--- src/rtl/demux_pkg.sv ---
// Shared constants and the channel state type for the registered 1-to-4 demultiplexer.
package demux_pkg;
  localparam int NUM_CANAIS       = 4;
  localparam int DESTINO_LARGURA  = 2;
  localparam int CONTADOR_LARGURA = 8;

  typedef enum logic {
    VAZIO = 1'b0,
    CHEIO = 1'b1
  } estado_t;
endpackage

--- src/rtl/demux_canal.sv ---
// One-entry output buffer for a single demux channel.
// Optional feature: DEMUX_CONTADOR_EN adds a wrapping 8-bit delivery counter.
module demux_canal
  import demux_pkg::*;
#(
  parameter int LARGURA = 2
) (
  input  logic                        clock,
  input  logic                        reset,
  input  logic                        carga_i,
  input  logic [LARGURA-1:0]          dado_i,
  input  logic                        pronta_i,
  output logic                        livre_o,
  output logic [LARGURA-1:0]          dado_o,
`ifdef DEMUX_CONTADOR_EN
  output logic [CONTADOR_LARGURA-1:0] contagem_o,
`endif
  output estado_t                     estado_o
);

  estado_t            estado_q, estado_d;
  logic [LARGURA-1:0] dado_q;
  logic               entrega;

  assign entrega  = (estado_q == CHEIO) && pronta_i;
  // A full buffer can still take a word in the same cycle it is drained.
  assign livre_o  = (estado_q == VAZIO) || pronta_i;
  assign dado_o   = dado_q;
  assign estado_o = estado_q;

  always_comb begin
    estado_d = estado_q;
    if (carga_i) begin
      estado_d = CHEIO;
    end else if (entrega) begin
      estado_d = VAZIO;
    end
  end

  always_ff @(posedge clock or posedge reset) begin
    if (reset) begin
      estado_q <= VAZIO;
      dado_q   <= '0;
    end else begin
      estado_q <= estado_d;
      if (carga_i) begin
        dado_q <= dado_i;
      end
    end
  end

`ifdef DEMUX_CONTADOR_EN
  logic [CONTADOR_LARGURA-1:0] contagem_q;

  assign contagem_o = contagem_q;

  always_ff @(posedge clock or posedge reset) begin
    if (reset) begin
      contagem_q <= '0;
    end else if (entrega) begin
      contagem_q <= contagem_q + 1'b1;
    end
  end
`endif

endmodule

--- src/rtl/demux_registrado.sv ---
// Registered 1-to-4 demultiplexer with valid/ready on the input and on each channel.
// Optional feature: DEMUX_CONTADOR_EN exposes per-channel delivery counters on contagem.
module demux_registrado
  import demux_pkg::*;
#(
  parameter int LARGURA = 2
) (
  input  logic                                         clock,
  input  logic                                         reset,
  input  logic [LARGURA-1:0]                           entrada,
  input  logic [DESTINO_LARGURA-1:0]                   destino,
  input  logic                                         entrada_valida,
  output logic                                         entrada_pronta,
  output logic [NUM_CANAIS-1:0][LARGURA-1:0]           saida,
  output logic [NUM_CANAIS-1:0]                        saida_valida,
`ifdef DEMUX_CONTADOR_EN
  output logic [NUM_CANAIS-1:0][CONTADOR_LARGURA-1:0]  contagem,
`endif
  input  logic [NUM_CANAIS-1:0]                        saida_pronta
);

  // Handshake: a word moves on a rising edge where valid and ready are both 1;
  // ready never looks at valid, and valid holds its word until it moves.
  logic [NUM_CANAIS-1:0] livre;
  logic [NUM_CANAIS-1:0] carga;
  estado_t               estado [NUM_CANAIS];

  assign entrada_pronta = livre[destino];

  always_comb begin
    carga = '0;
    carga[destino] = entrada_valida && entrada_pronta;
  end

  for (genvar k = 0; k < NUM_CANAIS; k++) begin : g_canal
    demux_canal #(
      .LARGURA (LARGURA)
    ) u_canal (
      .clock      (clock),
      .reset      (reset),
      .carga_i    (carga[k]),
      .dado_i     (entrada),
      .pronta_i   (saida_pronta[k]),
      .livre_o    (livre[k]),
      .dado_o     (saida[k]),
`ifdef DEMUX_CONTADOR_EN
      .contagem_o (contagem[k]),
`endif
      .estado_o   (estado[k])
    );

    assign saida_valida[k] = (estado[k] == CHEIO);
  end

endmodule

--- config.mk ---
export PLATFORM = asap7
export DESIGN_NAME = demux_registrado
export DESIGN_NICKNAME = d
export VERILOG_FILES = /design/src/rtl/demux_pkg.sv /design/src/rtl/demux_canal.sv /design/src/rtl/demux_registrado.sv
export SDC_FILE = /design/constraint.sdc
export NUM_CORES = 1
export LEC_CHECK = 0
export BUFFER_PORTS_ARGS = -buffer_cell BUFx4_ASAP7_75t_R
export CORE_MARGIN = 1.2
export CORE_UTILIZATION = 45
export CORNER = TC
export DETAILED_ROUTE_END_ITERATION = 6
export GPL_ROUTABILITY_DRIVEN = 0
export PLACE_DENSITY = 0.79
export SLEW_MARGIN = 20
export SYNTH_ARGS = -nofsm -noshare
export SYNTH_HDL_FRONTEND = slang
export SYNTH_HIERARCHICAL = 1
export SYNTH_MINIMUM_KEEP_SIZE = 0
export SYNTH_SLANG_ARGS = --single-unit
--- constraint.sdc ---
# times in ps, capacitances in fF
create_clock -name clock -period 180 [get_ports clock]
set_input_delay 18 -clock clock [delete_from_list [all_inputs] [get_ports clock]]
set_output_delay 18 -clock clock [all_outputs]
set_load 1 [all_outputs]
==> results of run 1 <==
worst paths after layout:
| check | endpoint | slack [ps] |
|---|---|---|
| worst max-delay path | entrada_pronta | -41 |
| worst min-delay path | g_canal[0].u_canal/dado_o[1] | 3 |
| worst max register to register | g_canal[3].u_canal/dado_o[0] | -23 |
| worst min register to register | g_canal[1].u_canal/dado_o[0] | 69 |
| max in group asynchronous | g_canal[3].u_canal/dado_o[0] | 160 |
| min in group clock | g_canal[0].u_canal/dado_o[0] | 9 |
logic make-up after synthesis:
logic type / after synthesis / synth area share
buffers and inverters: 28 / 0.176
other: 4 / 0.0176
flip-flops: 12 / 0.457
AND/OR/NAND/NOR: 23 / 0.243
AO/OA/AOI/OAI: 10 / 0.106
final cells by class:
cell class,count,area share
clock buffers,3,0.0148
flip-flops and latches,12,0.308
repair buffers,38,0.262
inverters,24,0.0810
well taps,32,0.0632
tie cells,12,0.0356
multi-input cells,33,0.235
sequential cells by signal, summed over array words and instances, names as in the netlist:
signal,cells
g_canal.u_canal/estado_o,4
g_canal.u_canal/dado_o,8
critical path: stages (launching register included):
cell and delay [ps]:
DFFASRHQNx1 62, OR2x2 31, NAND2x1 11, OA211x2 30, NOR2x2 12, BUFx6f 17
per-stage QoR:
step	total power, W	hold WS, ps
2_1_floorplan	0.000135	3.54
3_3_place_gp	0.000168	32.9
3_5_place_dp	0.000169	33.0
4_1_cts	0.000211	2.88
5_1_grt	0.000222	1.38
6_report	0.000214	2.84
placed cells by master (no fill, tap or decap):
master / synthesis / layout
BUFx4: 0 / 22
INVx1: 20 / 18
DFFASRHQNx1: 12 / 12
TIEHIx1: 4 / 12
BUFx3: 0 / 11
NAND2x1: 10 / 10
OA21x2: 8 / 8
AND4x2: 4 / 4
BUFx2: 0 / 4
INVx3: 4 / 4
OR2x2: 4 / 4
NAND2x2: 4 / 4
BUFx6f: 4 / 4
OA211x2: 2 / 2
INVx2: 0 / 2
NOR2x2: 1 / 1
power groups by stage:
stage / registers [W] / clock network, W / logic, W
6_report: 0.0000901 / 0.0000419 / 0.0000823
4_1_cts: 0.0000902 / 0.0000416 / 0.0000794
5_1_grt: 0.0000910 / 0.0000447 / 0.0000866
2_1_floorplan: 0.0000909 / 0 / 0.0000437
3_3_place_gp: 0.0000918 / 0 / 0.0000758
3_5_place_dp: 0.0000920 / 0 / 0.0000769
what timing repair did:
item,CTS,global route
setup buffers,2,5
endpoints found under the hold margin,12,0
setup endpoints to repair,13,14
resized for setup,2,3
pin swaps,7,5
hold buffers,1,0
layer usage:
metal | global-route usage | up-vias | share of wire
M7 | 0 | - | 0
M1 | - | 297 | -
M4 | 0.0317 | 15 | 0.10
M5 | 0.0239 | 0 | 0.047
M2 | 0.0993 | 367 | 0.34
M3 | 0.0996 | 45 | 0.49
M6 | 0 | 0 | 0
==> flow_metrics.py, run 1 <==
metrics = {
    "logic_synthesis": {
        "synth_top_area_share": 0.457,
        "synth_area_leaders": "DFFASRHQNx1, INVx1, NAND2x1",
        "synth_area_leader_cell": "DFFASRHQNx1",
        "ys_ff_latch": 12,
        "ys_top_cells_by_count": "INVx1, DFFASRHQNx1, NAND2x1",
        "postSynthAreaPerCell_um2": 0.129,
        "synth_area_um2": 9.94,
        "synth_flop_cell": "DFFASRHQNx1",
        "ys_async_sr_fraction": 1.00,
        "postSynthCellCount": 77,
        "ys_types": 12,
        "synth_most_common_cell": "INVx1",
        "synth_seq_area_share": 0.457,
        "yosys_warnings": 36,
    },
    "sta": {
        "setup_viol": 12,
        "rsz0062_at_grt": "yes",
        "tns_ps": -148,
        "finalCritPeriodShare": 1.23,
        "skew_ps": 1.23,
        "hold_viol": 0,
        "fin_ws_ps": -41.5,
        "worst_pin_slew_ps": 32.5,
        "fmax_ghz": 4.52,
        "maxSlewViolCount": 0,
        "slew_headroom": 0.898,
        "period_needed_ps": 221,
    },
    "routing": {
        "wl_m3_um": 95,
        "avgViaCountPerCell": 4.70,
        "antenna_left": 0,
        "wl_um": 192,
        "vias": 724,
        "drt_iter0_markers": 11,
        "wl_per_cell_um": 1.25,
        "wl_m2_um": 66,
        "remaining_drc_errors": 0,
        "first_pass_iters": 2,
        "wl_m4_um": 20,
    },
    "run_status": {
        "status": "finished, violations left",
        "failed_checks": "negative setup slack",
    },
    "power": {
        "intPower_w": 0.000151,
        "p_sw_w": 0.0000635,
        "combPwrFrac": 0.384,
        "power.density_nw_per_um2": 14500,
        "sequentialPowerShare": 0.421,
        "worst_ir_drop_vdd_mv": 5.48,
        "switching_share": 0.296,
        "clkPwrFrac": 0.195,
        "p_leak_nw": 12.7,
    },
    "final_layout": {
        "final_cells": 154,
        "antennaDiodeCount": 0,
        "layout.nets": 135,
        "fin_area_um2": 14.8,
        "fill_cells": 111,
        "multi_input_area_um2": 3.47,
        "drive_gt1_frac": 0.574,
        "areaGrowthSynthToFinish_pct": 48.4,
        "finish.utilization": 0.735,
        "regArea_um2": 4.55,
    },
    "run": {
        "maxCapViolCount": 0,
    },
    "grt": {
        "grt_usage": 0.0517,
        "grt_pass1_wl_um": 319,
        "grt_pass1_vias": 730,
        "grt_overflow": 0,
        "grt_max_degree": 8,
    },
    "floorplan": {
        "rows": 16,
        "die_w_um": 7.10,
        "initial_utilization": 0.496,
        "io_pins": 24,
        "die_area_um2": 50.4,
        "die_h_um": 7.10,
        "coreArea_um2": 20.1,
    },
    "clocking": {
        "h-tree-depth": 1,
        "cts_buffer_depth": 2,
        "clockRootBuffer": "BUFx2",
        "cts.sinks": 12,
        "clk_latency_ps": 40,
        "cts.clk_slew.worst_paths_ps": 22,
        "cts_tree": "done",
        "numCtsBuffers": 3,
    },
    "place": {
        "io_buffers": 23,
        "dp_slack_ps": -5.63,
        "hpwl_um": 158,
        "dpl_cell_area_um2": 13.8,
        "dp_cells": 144,
    },
    "critical_path": {
        "cp-startpoint": "g_canal[1].u_canal/estado_o",
        "worstPathArrival_ps": 203,
        "path_max_fanout": 3,
        "path_class": "reg -> out",
        "reg2reg_depth": 6,
        "end_kind": "output port",
        "cp_data_required_time_ps": 162,
        "r2r-start": "g_canal[3].u_canal/estado_o",
        "start_kind": "register",
    },
    "hold_path": {
        "hp-class": "in -> async",
    },
}
(Power assumes the default switching activity.)
==> inputs of run 2 (changes only) <==
--- a/config.mk
+++ b/config.mk
@@ -6,6 +6,7 @@
 export NUM_CORES = 1
 export LEC_CHECK = 0
 export BUFFER_PORTS_ARGS = -buffer_cell BUFx4_ASAP7_75t_R
+export CORE_ASPECT_RATIO = 1.1
 export CORE_MARGIN = 1.2
 export CORE_UTILIZATION = 45
 export CORNER = TC
@@ -18,3 +19,4 @@
 export SYNTH_HIERARCHICAL = 1
 export SYNTH_MINIMUM_KEEP_SIZE = 0
 export SYNTH_SLANG_ARGS = --single-unit
+export TNS_END_PERCENT = 1
==> flow_metrics.py, run 2 (synthesized netlist as in run 1, its figures left out) <==
metrics = {
    "sta": {
        "hold_viol": 0,
        "setup_viol": 12,
        "finalCritPeriodShare": 1.26,
        "fmax_ghz": 4.43,
        "fin_ws_ps": -45.9,
        "maxSlewViolCount": 0,
        "slew_headroom": 0.898,
        "worst_pin_slew_ps": 32.8,
        "skew_ps": 1.78,
        "period_needed_ps": 226,
        "rsz0062_at_grt": "yes",
    },
    "grt": {
        "grt_max_degree": 8,
        "grt_overflow": 0,
        "grt_pass1_vias": 706,
        "grt_pass1_wl_um": 302,
        "grt_usage": 0.0488,
    },
    "floorplan": {
        "die_area_um2": 50.4,
        "die_h_um": 7.33,
        "rows": 17,
        "coreArea_um2": 20.3,
        "die_w_um": 6.88,
        "io_pins": 24,
        "initial_utilization": 0.489,
    },
    "clocking": {
        "numCtsBuffers": 3,
        "cts.sinks": 12,
        "cts.clk_slew.worst_paths_ps": 24,
        "h-tree-depth": 1,
        "cts_tree": "done",
        "clk_latency_ps": 41,
        "clockRootBuffer": "BUFx2",
        "cts_buffer_depth": 2,
    },
    "final_layout": {
        "layout_commonest_cell": "BUFx4",
        "final_cell_mix": "BUFx4, INVx1, DFFASRHQNx1, TIEHIx1, NAND2x1",
        "fin_area_um2": 14.6,
        "largest_register_ff_count": 8,
        "layout.nets": 132,
        "areaGrowthSynthToFinish_pct": 46.5,
        "drive_gt1_frac": 0.550,
        "antennaDiodeCount": 0,
    },
    "critical_path": {
        "end_kind": "output port",
        "path_class": "reg -> out",
        "path_max_fanout": 3,
        "worstPathArrival_ps": 208,
        "start_kind": "register",
        "cp_data_required_time_ps": 162,
    },
    "power": {
        "power.density_nw_per_um2": 15800,
        "total_power_w": 0.000231,
        "worst_ir_drop_vdd_mv": 5.52,
        "p_leak_nw": 12.0,
    },
    "place": {
        "dpl_cell_area_um2": 13.9,
        "io_buffers": 23,
        "hpwl_um": 148,
    },
    "routing": {
        "first_pass_iters": 2,
        "wl_um": 180,
        "remaining_drc_errors": 0,
        "vias": 713,
        "drt_iter0_markers": 16,
        "avgViaCountPerCell": 4.63,
        "antenna_left": 0,
        "wl_per_cell_um": 1.17,
    },
    "hold_path": {
        "hp-class": "in -> reg",
    },
    "run_status": {
        "failed_checks": "negative setup slack",
        "status": "finished, violations left",
    },
    "run": {
        "maxCapViolCount": 0,
    },
}
[run 2: worst paths after layout]
path                                                   start                           end  slack, ps  cells past startpoint
worst max-delay path             g_canal[1].u_canal/estado_o                entrada_pronta        -46                      5
worst min-delay path                              entrada[0]  g_canal[1].u_canal/dado_o[0]          7                      2
worst max register to register   g_canal[3].u_canal/estado_o  g_canal[3].u_canal/dado_o[0]        -20                      6
worst min register to register  g_canal[2].u_canal/dado_o[1]  g_canal[2].u_canal/dado_o[1]         70                      2
max in group asynchronous                              reset  g_canal[2].u_canal/dado_o[0]        145                      4
min in group asynchronous                              reset  g_canal[0].u_canal/dado_o[0]         18                      4
[run 2: area by class of cell]
type / count / area, um^2
clock buffer: 4 / 0.394
fill: 120 / 5.76
inverter: 24 / 1.17
multi-input combinational: 33 / 3.47
sequential: 12 / 4.55
tap: 34 / 0.991
tie: 12 / 0.525
timing repair buffer: 35 / 3.47
[run 2: power by group]
group / switching (W) / internal [W]
Combinational: 0.0000290 / 0.0000486
Sequential: 0.00000870 / 0.0000816
Clock: 0.0000273 / 0.0000356
Total: 0.0000650 / 0.000166
[run 2: stage by stage]
step | hold slack [ps] | setup slack [ps] | util | TNS [ps] | cells
after CTS | 0.737 | -47.6 | 0.713 | -151 | 153
final | 7.21 | -45.9 | 0.717 | -142 | 154
after floorplan | 3.54 | -15.9 | - | -121 | 85
after global placement | 32.9 | -2.52 | 0.684 | -18.6 | 147
after global routing | 4.97 | -53.5 | 0.717 | -210 | 154
after detailed placement | 33.4 | -5.05 | 0.684 | -37.3 | 147
[run 2: layer usage]
metal	track usage	part of all wire	wire length, um
M7	0	0	0
M6	0	0	0
M5	0.0265	0.033	6
M4	0.0338	0.16	29
M3	0.0889	0.45	81
M2	0.0932	0.35	63
[run 2: worst max-delay path: stages (launching register included)]
cell	delay (ps)
DFFASRHQNx1	62
OR2x2	31
NAND2x1	13
OA211x2	31
NOR2x2	11
BUFx6f	17
[run 2: repair_timing]
action | in CTS | in global routing
setup endpoints to repair | 13 | 13
hold buffers | 1 | 1
pin swaps | 11 | 3
setup buffers | 1 | 0
hold endpoints to repair | 12 | 1
resized for setup | 2 | 0
==> inputs of run 3 (changes only) <==
--- a/config.mk
+++ b/config.mk
@@ -6,7 +6,6 @@
 export NUM_CORES = 1
 export LEC_CHECK = 0
 export BUFFER_PORTS_ARGS = -buffer_cell BUFx4_ASAP7_75t_R
-export CORE_ASPECT_RATIO = 1.1
 export CORE_MARGIN = 1.2
 export CORE_UTILIZATION = 45
 export CORNER = TC
==> flow_metrics.py, run 3 (synthesized netlist as in run 1, its figures left out) <==
metrics = {
    "run_status": {
        "status": "finished, violations left",
        "failed_checks": "negative setup slack",
    },
    "final_layout": {
        "layout.nets": 130,
        "fin_area_um2": 14.2,
        "drive_gt1_frac": 0.538,
        "largest_register_ff_count": 8,
        "layout_commonest_cell": "BUFx4",
        "final_cells": 149,
        "final_cell_mix": "BUFx4, INVx1, DFFASRHQNx1, TIEHIx1, NAND2x1",
        "antennaDiodeCount": 0,
        "areaGrowthSynthToFinish_pct": 43.1,
    },
    "critical_path": {
        "path_class": "reg -> out",
        "path_max_fanout": 3,
        "reg2reg_setup_slack_ps": -9,
        "end_kind": "output port",
        "cp_data_required_time_ps": 162,
        "start_kind": "register",
        "worstPathArrival_ps": 207,
    },
    "grt": {
        "grt_overflow": 0,
        "grt_max_degree": 8,
        "grt_usage": 0.0495,
        "grt_pass1_vias": 711,
        "grt_pass1_wl_um": 304,
    },
    "floorplan": {
        "die_w_um": 7.10,
        "die_area_um2": 50.4,
        "initial_utilization": 0.496,
        "rows": 16,
        "coreArea_um2": 20.1,
        "io_pins": 24,
        "die_h_um": 7.10,
    },
    "clocking": {
        "cts_tree": "done",
        "clockRootBuffer": "BUFx2",
        "h-tree-depth": 1,
        "numCtsBuffers": 3,
        "cts_buffer_depth": 2,
        "cts.sinks": 12,
        "cts.clk_slew.worst_paths_ps": 21,
        "clk_latency_ps": 40,
    },
    "routing": {
        "wl_m3_um": 87,
        "remaining_drc_errors": 0,
        "antenna_left": 0,
        "first_pass_iters": 2,
        "vias": 696,
        "avgViaCountPerCell": 4.67,
        "wl_m4_um": 15,
        "wl_m2_um": 70,
        "wl_um": 186,
        "drt_iter0_markers": 5,
        "wl_per_cell_um": 1.25,
    },
    "run": {
        "maxCapViolCount": 0,
    },
    "power": {
        "worst_ir_drop_vdd_mv": 5.14,
        "p_leak_nw": 11.7,
        "power.density_nw_per_um2": 14700,
    },
    "sta": {
        "maxSlewViolCount": 0,
        "finalCritPeriodShare": 1.25,
        "period_needed_ps": 225,
        "fmax_ghz": 4.44,
        "rsz0062_at_grt": "yes",
        "hold_viol": 0,
        "setup_viol": 11,
        "worst_pin_slew_ps": 32.0,
        "fin_ws_ps": -45.3,
        "skew_ps": 0.0713,
        "slew_headroom": 0.900,
    },
    "place": {
        "dpl_cell_area_um2": 13.6,
        "hpwl_um": 155,
        "dp_slack_ps": -11.9,
        "io_buffers": 23,
        "dp_cells": 142,
    },
    "hold_path": {
        "hp-class": "in -> async",
    },
}
## run 3: cell type report
class / count / area, um^2
Timing Repair Buffer: 33 / 3.37
Sequential cell: 12 / 4.55
Tie cell: 12 / 0.525
Inverter: 24 / 1.17
Fill cell: 120 / 5.83
Tap cell: 32 / 0.933
Clock buffer: 3 / 0.219
Multi-Input combinational cell: 33 / 3.47
## run 3: final timing paths
path	startpoint	to	depth (start not counted)
worst min-delay path	reset	g_canal[3].u_canal/estado_o	3
worst min register to register	g_canal[2].u_canal/dado_o[0]	g_canal[2].u_canal/dado_o[0]	2
min in group clock	entrada[1]	g_canal[2].u_canal/dado_o[1]	2
max in group asynchronous	reset	g_canal[0].u_canal/estado_o	3
worst max register to register	g_canal[1].u_canal/estado_o	g_canal[1].u_canal/dado_o[1]	5
worst max-delay path	g_canal[3].u_canal/estado_o	entrada_pronta	5
## run 3: repair_timing
item,in CTS,in global routing
hold buffers,1,0
gates resized for setup,2,0
pin swaps,6,5
setup buffers,0,3
gates cloned,0,0
endpoints found under the hold margin,12,0
endpoints found under the setup margin,11,12
## run 3: critical path: stages (launching register included)
cell and delay [ps]:
DFFASRHQNx1 63, OR2x2 32, NAND2x1 11, OA211x2 30, NOR2x2 12, BUFx6f 17
## run 3: through the flow
step / hold slack [ps] / TNS, ps / total power (W) / utilization
floorplan: 3.54 / -121 / 0.000134 / -
global placement: 32.8 / -34.3 / 0.000166 / 0.680
detailed placement: 33.1 / -52.9 / 0.000167 / 0.680
CTS: 2.88 / -114 / 0.000209 / 0.696
global route: 3.57 / -168 / 0.000219 / 0.709
finish: 3.69 / -102 / 0.000210 / 0.709
## run 3: where the power goes
group	total, W	internal, W	switching, W
clock	0.0000413	0.0000172	0.0000240
sequential	0.0000902	0.0000817	0.00000849
combinational	0.0000782	0.0000487	0.0000295
total	0.000210	0.000148	0.0000620
## run 3: layer usage
layer  vias to the layer above  share of wire  global-route usage
M4                          15          0.081              0.0225
M6                           0              0                   0
M5                           0          0.065              0.0316
M1                         287              -                   -
M2                         360           0.38              0.0963
M3                          34           0.47              0.0938
M7                           -              0                   0
